## config.mk

```make
export PLATFORM = ihp-sg13g2
export DESIGN_NAME = as2650_core
export DESIGN_NICKNAME = d
export VERILOG_FILES = /design/src/rtl/as2650_core.sv
export SDC_FILE = /design/constraint.sdc
export NUM_CORES = 1
export LEC_CHECK = 0
export ABC_AREA = 0
export BUFFER_PORTS_ARGS = -buffer_cell sg13g2_buf_2
export CAP_MARGIN = 20
export CORE_MARGIN = 20
export CORE_UTILIZATION = 57
export CTS_CLUSTER_SIZE = 6
export DETAILED_ROUTE_END_ITERATION = 12
export PLACE_DENSITY = 0.75
export SLEW_MARGIN = 15
export SYNTH_ARGS = -nofsm -noshare
export SYNTH_HDL_FRONTEND = slang
export SYNTH_SLANG_ARGS = --single-unit
```

## constraint.sdc

```tcl
create_clock -name wb_clk_i -period 4.45 [get_ports wb_clk_i]
set_input_delay 0.2225 -clock wb_clk_i [delete_from_list [all_inputs] [get_ports wb_clk_i]]
set_output_delay 0.2225 -clock wb_clk_i [all_outputs]
set_load 0.02 [all_outputs]
```

## src/rtl/as2650_core.sv

```systemverilog
// as2650_core: reduced Signetics 2650 CPU driving a multiplexed 8-bit address/data bus.
// Build option: define AS2650_DAR_EN to implement DAR (94-97); otherwise those opcodes are NOPs.
module as2650_core (
  input  logic       wb_clk_i,
  input  logic       wb_rst_i,
  input  logic [7:0] bus_in,
  output logic [7:0] bus_out,
  output logic       bus_dir,
  output logic       le_hi,
  output logic       le_lo,
  output logic       OEb,
  output logic       WEb,
  input  logic       sense,
  output logic       flag,
  output logic       carry,
  output logic       idc
);
  typedef enum logic [2:0] {S_IDLE1, S_IDLE2, S_AHI, S_ALO, S_READ, S_WRITE} state_t;

  state_t      state_reg, state_next;
  logic [15:0] pc_reg, addr_reg, access_addr;
  logic [7:0]  hi_reg, ir_reg, wdata_reg, psl_reg, psl_next;
  logic [6:0]  psu_reg, psu_next;
  logic        hi_valid_reg, arg_reg, write_reg;
  logic [7:0]  regs_reg [4];
  logic [7:0]  op, imm, rv, r0v, add_a, add_b, wr_val;
  logic [8:0]  sum9;
  logic [1:0]  wr_idx;
  logic        wr_en, cin, rot_c, two_byte, do_exec, strr_exec, start_access;
  logic        unused_sense;

  // PSU bit 7 mirrors the pin; no instruction in this subset reads PSU back.
  assign unused_sense = sense;

  // During an operand read the opcode comes from ir_reg, otherwise straight off the bus.
  assign op  = arg_reg ? ir_reg : bus_in;
  assign imm = bus_in;
  assign rv  = regs_reg[op[1:0]];
  assign r0v = regs_reg[0];

  assign two_byte = (op[7:2] == 6'b000001) || (op[7:2] == 6'b100001) ||
                    (op[7:2] == 6'b110010) || (op[7:2] == 6'b011101);
  assign do_exec      = (state_reg == S_READ) && (arg_reg || !two_byte);
  assign strr_exec    = (state_reg == S_READ) && arg_reg && (ir_reg[7:2] == 6'b110010);
  assign start_access = (state_reg == S_IDLE2) || (state_reg == S_READ) || (state_reg == S_WRITE);

  assign cin   = psl_reg[3] & psl_reg[0];
  assign add_a = op[2] ? rv : r0v;
  assign add_b = op[2] ? imm : rv;
  assign sum9  = {1'b0, add_a} + {1'b0, add_b} + {8'b0, cin};

  always_comb begin
    wr_en    = 1'b0;
    wr_idx   = op[1:0];
    wr_val   = 8'h00;
    rot_c    = psl_reg[0];
    psl_next = psl_reg;
    psu_next = psu_reg;
    if (do_exec) begin
      casez (op)
        8'b0000_00??: begin wr_en = 1'b1; wr_idx = 2'd0; wr_val = rv; end
        8'b0000_01??: begin wr_en = 1'b1; wr_val = imm; end
        8'b1100_0000: ;
        8'b1100_00??: begin wr_en = 1'b1; wr_val = r0v; end
        8'b?101_00??: begin
          wr_en = 1'b1;
          if (psl_reg[3]) begin
            if (op[7]) {rot_c, wr_val} = {rv, psl_reg[0]};
            else       {wr_val, rot_c} = {psl_reg[0], rv};
            psl_next[0] = rot_c;
            psl_next[5] = wr_val[5];
          end else begin
            wr_val = op[7] ? {rv[6:0], rv[7]} : {rv[0], rv[7:1]};
          end
        end
        8'b1000_0???: begin
          wr_en       = 1'b1;
          wr_idx      = op[2] ? op[1:0] : 2'd0;
          wr_val      = sum9[7:0];
          psl_next[0] = sum9[8];
          // carry into bit 4 recovered from the sum and operand bits
          psl_next[5] = sum9[4] ^ add_a[4] ^ add_b[4];
          psl_next[2] = (add_a[7] == add_b[7]) && (sum9[7] != add_a[7]);
        end
`ifdef AS2650_DAR_EN
        8'b1001_01??: begin
          wr_en  = 1'b1;
          wr_val = {rv[7:4] + (psl_reg[0] ? 4'h0 : 4'hA), rv[3:0] + (psl_reg[5] ? 4'h0 : 4'hA)};
        end
`endif
        8'b0111_01??: begin
          case (op[1:0])
            2'd0:    psu_next = psu_reg & ~imm[6:0];
            2'd1:    psl_next = psl_reg & ~imm;
            2'd2:    psu_next = psu_reg | imm[6:0];
            default: psl_next = psl_reg | imm;
          endcase
        end
        default: ;
      endcase
      if (wr_en) psl_next[7:6] = (wr_val == 8'h00) ? 2'b00 : (wr_val[7] ? 2'b10 : 2'b01);
    end
  end

  // Next bus cycle: ADDR_HI is skipped while the latched high byte still matches.
  always_comb begin
    access_addr = pc_reg;
    if (state_reg == S_READ)
      access_addr = strr_exec ? pc_reg + 16'd1 + {{9{imm[6]}}, imm[6:0]} : pc_reg + 16'd1;
    case (state_reg)
      S_IDLE1: state_next = S_IDLE2;
      S_AHI:   state_next = S_ALO;
      S_ALO:   state_next = write_reg ? S_WRITE : S_READ;
      default: state_next = (!hi_valid_reg || access_addr[15:8] != hi_reg) ? S_AHI : S_ALO;
    endcase
  end

  always_ff @(posedge wb_clk_i) begin
    if (wb_rst_i) state_reg <= S_IDLE1;
    else          state_reg <= state_next;
  end

  always_ff @(posedge wb_clk_i) begin
    if (wb_rst_i) begin
      pc_reg       <= 16'h0000;
      addr_reg     <= 16'h0000;
      hi_reg       <= 8'h00;
      hi_valid_reg <= 1'b0;
      ir_reg       <= 8'h00;
      wdata_reg    <= 8'h00;
      arg_reg      <= 1'b0;
      write_reg    <= 1'b0;
      psl_reg      <= 8'h00;
      psu_reg      <= 7'h00;
      for (int i = 0; i < 4; i++) regs_reg[i] <= 8'h00;
    end else begin
      psl_reg <= psl_next;
      psu_reg <= psu_next;
      if (wr_en) regs_reg[wr_idx] <= wr_val;
      if (state_reg == S_AHI) begin
        hi_reg       <= addr_reg[15:8];
        hi_valid_reg <= 1'b1;
      end
      if (start_access) begin
        addr_reg  <= access_addr;
        write_reg <= strr_exec;
      end
      if (state_reg == S_READ) begin
        pc_reg  <= pc_reg + 16'd1;
        arg_reg <= !arg_reg && two_byte;
        if (!arg_reg) ir_reg <= bus_in;
      end
      if (strr_exec) wdata_reg <= rv;
    end
  end

  // Latch enables are gated with the clock so they fall mid-cycle.
  always_comb begin
    bus_out = 8'h00;
    bus_dir = 1'b0;
    le_hi   = 1'b0;
    le_lo   = 1'b0;
    OEb     = 1'b1;
    WEb     = 1'b1;
    case (state_reg)
      S_AHI:   begin bus_out = addr_reg[15:8]; le_hi = wb_clk_i; end
      S_ALO:   begin bus_out = addr_reg[7:0];  le_lo = wb_clk_i; end
      S_READ:  begin OEb = 1'b0; bus_dir = 1'b1; end
      S_WRITE: begin WEb = 1'b0; bus_out = wdata_reg; end
      default: ;
    endcase
  end

  assign flag  = psu_reg[6];
  assign carry = psl_reg[0];
  assign idc   = psl_reg[5];
endmodule

```

# ---- Word level (Yosys, flattened, before mapping)
# Memory sizes are Yosys's and may differ from the RTL's.
# Cells that the tools add are included.
dict set report totals {
  reg_bits 77
  romBits 0
  ramBits 32
  out_inout_bits 16
  latch_bits 0
  memories 1
  word_cells 137
}
# name depth width read_ports rd_clocked_by_memory_dff write_ports line_no
set memory_table {}
lappend memory_table {regs_reg 4 8 2 0 4 25} ;# logic [7:0] regs_reg [4];
dict set report classes {
  n_bitwise 11
  multipliers 0
  n_reduce_logical 34
  shifts 0
  n_div 0
  eq_ne 23
  muxes 50
  n_addsub 4
  n_lt_le_gt_ge 0
}
# op count
set ops {}
lappend ops {{2-to-1 mux 8 bit} 9}
lappend ops {{one-hot mux 8 bit (3 select lines)} 3}
lappend ops {{2-to-1 mux 16 bit} 2}
lappend ops {{equality test 6 bit, second input constant} 4}
lappend ops {{2-to-1 mux 1 bit} 19}
lappend ops {{2-to-1 mux 2 bit} 9}
lappend ops {{adder 16 x 1 -> 16 bit, second input constant} 1}
lappend ops {{adder 16 bit} 1}
lappend ops {{one-hot mux 8 bit (2 select lines)} 1}
lappend ops {{AND reduction 4 bit} 4}
lappend ops {{one-hot mux 7 bit (2 select lines)} 1}
lappend ops {{equality test 5 bit, second input constant} 2}
lappend ops {{adder 8 x 8 -> 9 bit} 1}
lappend ops {{adder 9 x 1 -> 9 bit} 1}
lappend ops {{one-hot mux 3 bit (3 select lines)} 1}
lappend ops {{AND 8 bit} 1}
lappend ops {{equality test 8 bit, second input constant} 1}
lappend ops {{logical NOT 8 bit} 1}
lappend ops {{!= test 8 bit} 1}
lappend ops {{inverter 8 bit} 1}
lappend ops {{OR 8 bit} 1}
lappend ops {{OR reduction 8 bit} 1}
lappend ops {{AND 7 bit} 1}
lappend ops {{logical OR 1 bit} 7}
lappend ops {{29 further kinds} 48}

# ---- Depth between registers and ports, before layout
# Gate-level depths: netlist of the first run.
dict set report logic_depth {
  depth_word 15
  ltp_mapped 16
  ltp_nobuf 11
}

==> impl_metrics.yaml, run 1 <==
power:
  p_leak_nw: 665
  power_density_nw_per_um2: 147
  p_sw_mw: 0.448
  seqPwrFrac: 0.526
  p_int_mw: 1.92
  combPwrFrac: 0.085
  p_clk_frac: 0.389
  switching_share: 0.189
  vdd_drop_max_uv: 4040
yosys:
  netlist_area_um2: 15100
  syn_inst: 1104
  yosysTopAreaCell: "dfrbpq_1"
  synth_commonest_cells: "126 x nor2_1, 110 x nand2_1, 105 x o21ai_1"
  seq_area_frac_synth: 0.318
  ys_seq_elements: 98
  ys_types: 42
  yosys.area.top_type_share: 0.318
  yosysMostFrequentCell: "nor2_1"
  yosysWarnings: 1
  synth_area_leaders: "dfrbpq_1 32%, o21ai_1 6.3%, nor2_1 6.1%"
  ys.flop_type: "dfrbpq_1"
  syn_area_per_cell_um2: 13.7
sta:
  rsz0062_at_grt: "false"
  tightest_slew_ns: 0.603
  setup_viol: 0
  slew_headroom: 0.759
  tns_ns: 0
  layout_min_cycle_time_ns: 2.79
  fin_worst_skew_ns: 0.00447
  timing.final.crit_share: 0.627
  drv_slew: 0
  timing.fmax_ghz: 0.358
  drv_fanout: 1
  hold_viol_final: 0
critical_path:
  end_kind: "flop"
  crit_fanout: 8
  worstPathArrival_ns: 3.02
  path_class: "flop to flop"
  cp.required_ns: 4.68
  startpoint_type: "flop"
clocking:
  clk_latency_ns: 0.36
  cts_resized: 0
  postCtsSetupRepairBufs: 0
  hold_buffers: 0
  cts_tree: "built"
  clk_pin_slew_worst_paths_ns: 0.03
finish:
  largest_register_ff_count: 32
  syn_to_final_growth_pct: 6.78
  drive_above_1_share: 0.0628
  instances_no_fill: 1226
  nets: 1224
  antennaDiodeCount: 0
drt:
  post-route-drc-count: 0
  num_vias: 8216
  wl_per_cell_um: 25.5
  viasPerCell: 6.70
  drtPass1Iterations: 5
  postRouteAntennaNets: 0
  first_iter_violations: 611
  finalWirelength_mm: 31.3
die:
  start_util: 0.586
  coreArea_um2: 25800
  boundaryPins: 27
  die_w_um: 203
  core.rowCount: 42
  die_y_um: 203
  taps: 0
  die-area_um2: 41100
grt:
  grt_max_degree: 17
  antenna_found_initial: 0
  grt_overflow: 0
  track_usage: 0.101
  grt_pass1_vias: 7645
  grt_pass1_wl_mm: 49.5
placement:
  hpwl_mm: 24.5
  placedCellCount: 1190
  gp_routability_congestion: 0.498
  numPortBuffers: 25
outcome:
  outcome: "finished, violations left"
  violations: "max-fanout violations"
min_path:
  min_path_type: "input port to flop"
run:
  max_cap_violations: 0
-- worst paths after layout --
| path | startpoint | endpoint | slack [ns] | cells after the start |
|---|---|---|---|---|
| worst min-delay path | wb_rst_i | wdata_reg[2] | 0.18 | 3 |
| worst min register to register | regs_reg[1][0] | regs_reg[1][0] | 0.29 | 2 |
| worst max-delay path | arg_reg | state_reg[0] | 1.66 | 12 |
| worst max register to register | arg_reg | state_reg[0] | 1.66 | 12 |
-- cells in the final DEF (no fill, tap or decap), drive strengths merged, types with 10 or more instances in the layout --
cell type,instances
nand4,19
and2,25
xor2,11
mux2,27
nor2,132
and3,13
a22oi,30
buf,132
a21o,17
xnor2,39
a221oi,22
nor4,26
dfrbpq,98
nor2b,16
inv,44
and4,11
tiehi,98
nor3,60
a21oi,83
nand3,47
nand2b,17
nand2,112
nand3b,10
or2,16
o21ai,105
-- worst max-delay path, stage by stage, from the launching register on --
cell      delay (ns)
dfrbpq_1        0.22
buf_1           0.20
buf_1           0.23
and3_2          0.21
nand4_1         0.51
nor3_1          0.19
a21oi_1         0.15
nor3_1          0.13
mux2_1          0.19
nor4_1          0.17
and4_1          0.20
nand4_1         0.15
o21ai_1         0.11
-- power groups by stage --
| stage | clock network, mW | logic, mW | registers, mW |
|---|---|---|---|
| after global routing | 0.974 | 0.224 | 1.25 |
| after floorplan | 0.00321 | 0.169 | 1.25 |
| after global placement | 0.00483 | 0.195 | 1.25 |
| after CTS | 0.935 | 0.198 | 1.24 |
| final | 0.921 | 0.202 | 1.24 |
| after detailed placement | 0.00483 | 0.197 | 1.26 |
-- cells by family (layout without fill, tap and decap cells) --
family,Yosys count,in the layout,synth area share
and+or+nand+nor,514,514,0.307
AOI/OAI and AO/OA,257,257,0.171
buffers and inverters,151,176,0.107
DFF,98,98,0.318
xor gates and xnor gates,50,50,0.0481
muxes,33,33,0.0479
other,1,98,0.000481
-- cell type report --
class | count | area, um2
fillers | 1418 | 9650
multi-input cells | 854 | 8670
flip-flops and latches | 98 | 4800
clock buffers | 24 | 869
repair buffers | 108 | 826
tie cells | 98 | 711
inverters | 30 | 163
clock inverters | 14 | 76.2
-- routing by layer --
layer,vias to the layer above,wire [um],global-route usage
Metal5,-,26,0
Metal4,2,2100,0.00524
Metal3,345,12600,0.143
Metal2,3815,16500,0.270
Metal1,4054,-,-
-- per-stage QoR --
stage / setup WS [ns] / hold WS (ns) / total power, mW / util / instance area, um2
2_1_floorplan: 1.90 / 0.262 / 1.42 / - / 15800
6_report: 1.66 / 0.179 / 2.37 / 0.626 / 16100
4_1_cts: 1.69 / 0.155 / 2.38 / 0.626 / 16100
3_3_place_gp: 1.77 / 0.274 / 1.45 / 0.590 / 15200
5_1_grt: 1.44 / 0.171 / 2.44 / 0.626 / 16100
3_5_place_dp: 1.71 / 0.277 / 1.46 / 0.590 / 15200
Note: power is estimated with default switching activity, not from simulation.
==> inputs of run 2 (changes only) <==
clock period = 2.7 ns   (was 4.45 ns; I/O delays follow)
==> run 2 against run 1 <==
  * The flow still finishes with violations (max-fanout violations)
  * Total power is 65% higher
  * Flip-flop and latch count stayed put
  * Register-to-register slack got worse by 1.4 ns
  * Wire length rose by 2.3%
  * Worst hold slack worse by 0.087 ns
  * Global-route usage is 0.33 points higher
  * Sequential power is 65% higher
  * Combinational power grew 68%
  * Largest cell class unchanged
==> impl_metrics.yaml, run 2 (same netlist as run 1, synthesis figures left out) <==
finish:
  layout_commonest_cell: "nor2_1"
  layout_common_cells: "126 x nor2_1, 110 x nand2_1, 105 x o21ai_1"
  fillerInstances: 1416
  final_area_um2: 16300
  nets: 1244
  syn_to_final_growth_pct: 7.78
  drive_above_1_share: 0.0642
  largest_register_ff_count: 32
  antennaDiodeCount: 0
sta:
  slew_headroom: 0.802
  hold_viol_final: 0
  fin_worst_skew_ns: 0.00304
  tightest_slew_ns: 0.497
  rsz0062_at_grt: "false"
  timing.final.crit_share: 0.904
  layout_min_cycle_time_ns: 2.44
  setup_viol: 0
  drv_fanout: 1
  tns_ns: 0
  timing.fmax_ghz: 0.410
  drv_slew: 0
drt:
  viasPerCell: 6.66
  first_iter_violations: 494
  drtPass1Iterations: 4
  num_vias: 8293
  wl_per_cell_um: 25.7
  finalWirelength_mm: 32.0
  post-route-drc-count: 0
  postRouteAntennaNets: 0
die:
  taps: 0
  die-area_um2: 41100
  core.rowCount: 42
  start_util: 0.586
  coreArea_um2: 25800
  boundaryPins: 27
  die_y_um: 203
  die_w_um: 203
min_path:
  whs_endpoint: "wdata_reg[7]"
  min_path_type: "input port to flop"
  whs_path_depth: 3
  hold_start: "wb_rst_i"
critical_path:
  r2r_start: "pc_reg[0]"
  path_class: "flop to flop"
  worstPathArrival_ns: 2.67
  r2r_cells: 11
  end_kind: "flop"
  startpoint_type: "flop"
  crit_fanout: 7
  cp.required_ns: 2.93
  r2r_slack_ns: 0.26
  worstReg2RegEnd: "state_reg[0]"
placement:
  numPortBuffers: 25
  gp_routability_congestion: 0.509
  hpwl_mm: 25.0
  place_area_um2: 15300
run:
  max_cap_violations: 0
grt:
  track_usage: 0.104
  grt_max_degree: 17
  grt_pass1_vias: 7757
  antenna_found_initial: 0
  grt_pass1_wl_mm: 50.8
  grt_overflow: 0
clocking:
  clk_pin_slew_worst_paths_ns: 0.03
  postCtsSetupRepairBufs: 0
  hold_buffers: 0
  cts_tree: "built"
  clk_latency_ns: 0.36
  cts_resized: 0
power:
  power_density_nw_per_um2: 240
  vdd_drop_max_uv: 10700
  p_leak_nw: 654
outcome:
  violations: "max-fanout violations"
  outcome: "finished, violations left"
run 2: layout make-up:
cell class | count | area, um2 | area share
Clock buffer | 24 | 869 | 0.0534
Multi-Input combinational cell | 854 | 8670 | 0.533
Timing Repair Buffer | 128 | 976 | 0.0600
Clock inverter | 14 | 76.2 | 0.00469
Inverter | 30 | 163 | 0.0100
Tie cell | 98 | 711 | 0.0437
Sequential cell | 98 | 4800 | 0.295
run 2: how the worst max path moves through the flow:
stage	startpoint	end	slack (ns)
floorplan	pc_reg[0]	state_reg[0]	0.79
global placement	pc_reg[2]	state_reg[0]	0.36
detailed placement	pc_reg[2]	state_reg[0]	0.32
CTS	pc_reg[2]	state_reg[0]	0.29
global route	arg_reg	regs_reg[0][3]	0.04
finish	pc_reg[0]	state_reg[0]	0.26
run 2: report_power, final:
| part | switching, mW | total [mW] | internal, mW |
|---|---|---|---|
| Combinational | 0.220 | 0.339 | 0.118 |
| Clock | 0.499 | 1.52 | 1.02 |
| Sequential | 0.0238 | 2.05 | 2.03 |
run 2: routing by layer:
| layer | GRT usage | wire length [um] | up-vias |
|---|---|---|---|
| Metal1 | - | - | 4088 |
| Metal2 | 0.286 | 16600 | 3764 |
| Metal3 | 0.143 | 12700 | 434 |
| Metal4 | 0.00428 | 2650 | 7 |
| Metal5 | 0 | 31 | - |
run 2: metrics by stage:
stage / utilization / setup WS [ns] / hold WS, ns / total power, mW / std cells
floorplan: - / 0.791 / 0.252 / 2.34 / 1201
global placement: 0.595 / 0.364 / 0.273 / 2.40 / 1210
detailed placement: 0.595 / 0.315 / 0.281 / 2.41 / 1210
CTS: 0.631 / 0.292 / 0.0743 / 3.93 / 1246
global route: 0.631 / 0.0440 / 0.0915 / 4.03 / 1246
finish: 0.631 / 0.260 / 0.0919 / 3.91 / 1246
run 2: critical path, cell delays in order, from the launching register on:
cell and delay (ns):
dfrbpq_1 0.25, buf_1 0.18, or2_2 0.14, a221oi_1 0.09, a221oi_1 0.45, nor2_2 0.22
a221oi_1 0.30, or2_1 0.17, nor4_1 0.05, nor4_1 0.16, nand4_1 0.19, o21ai_1 0.11
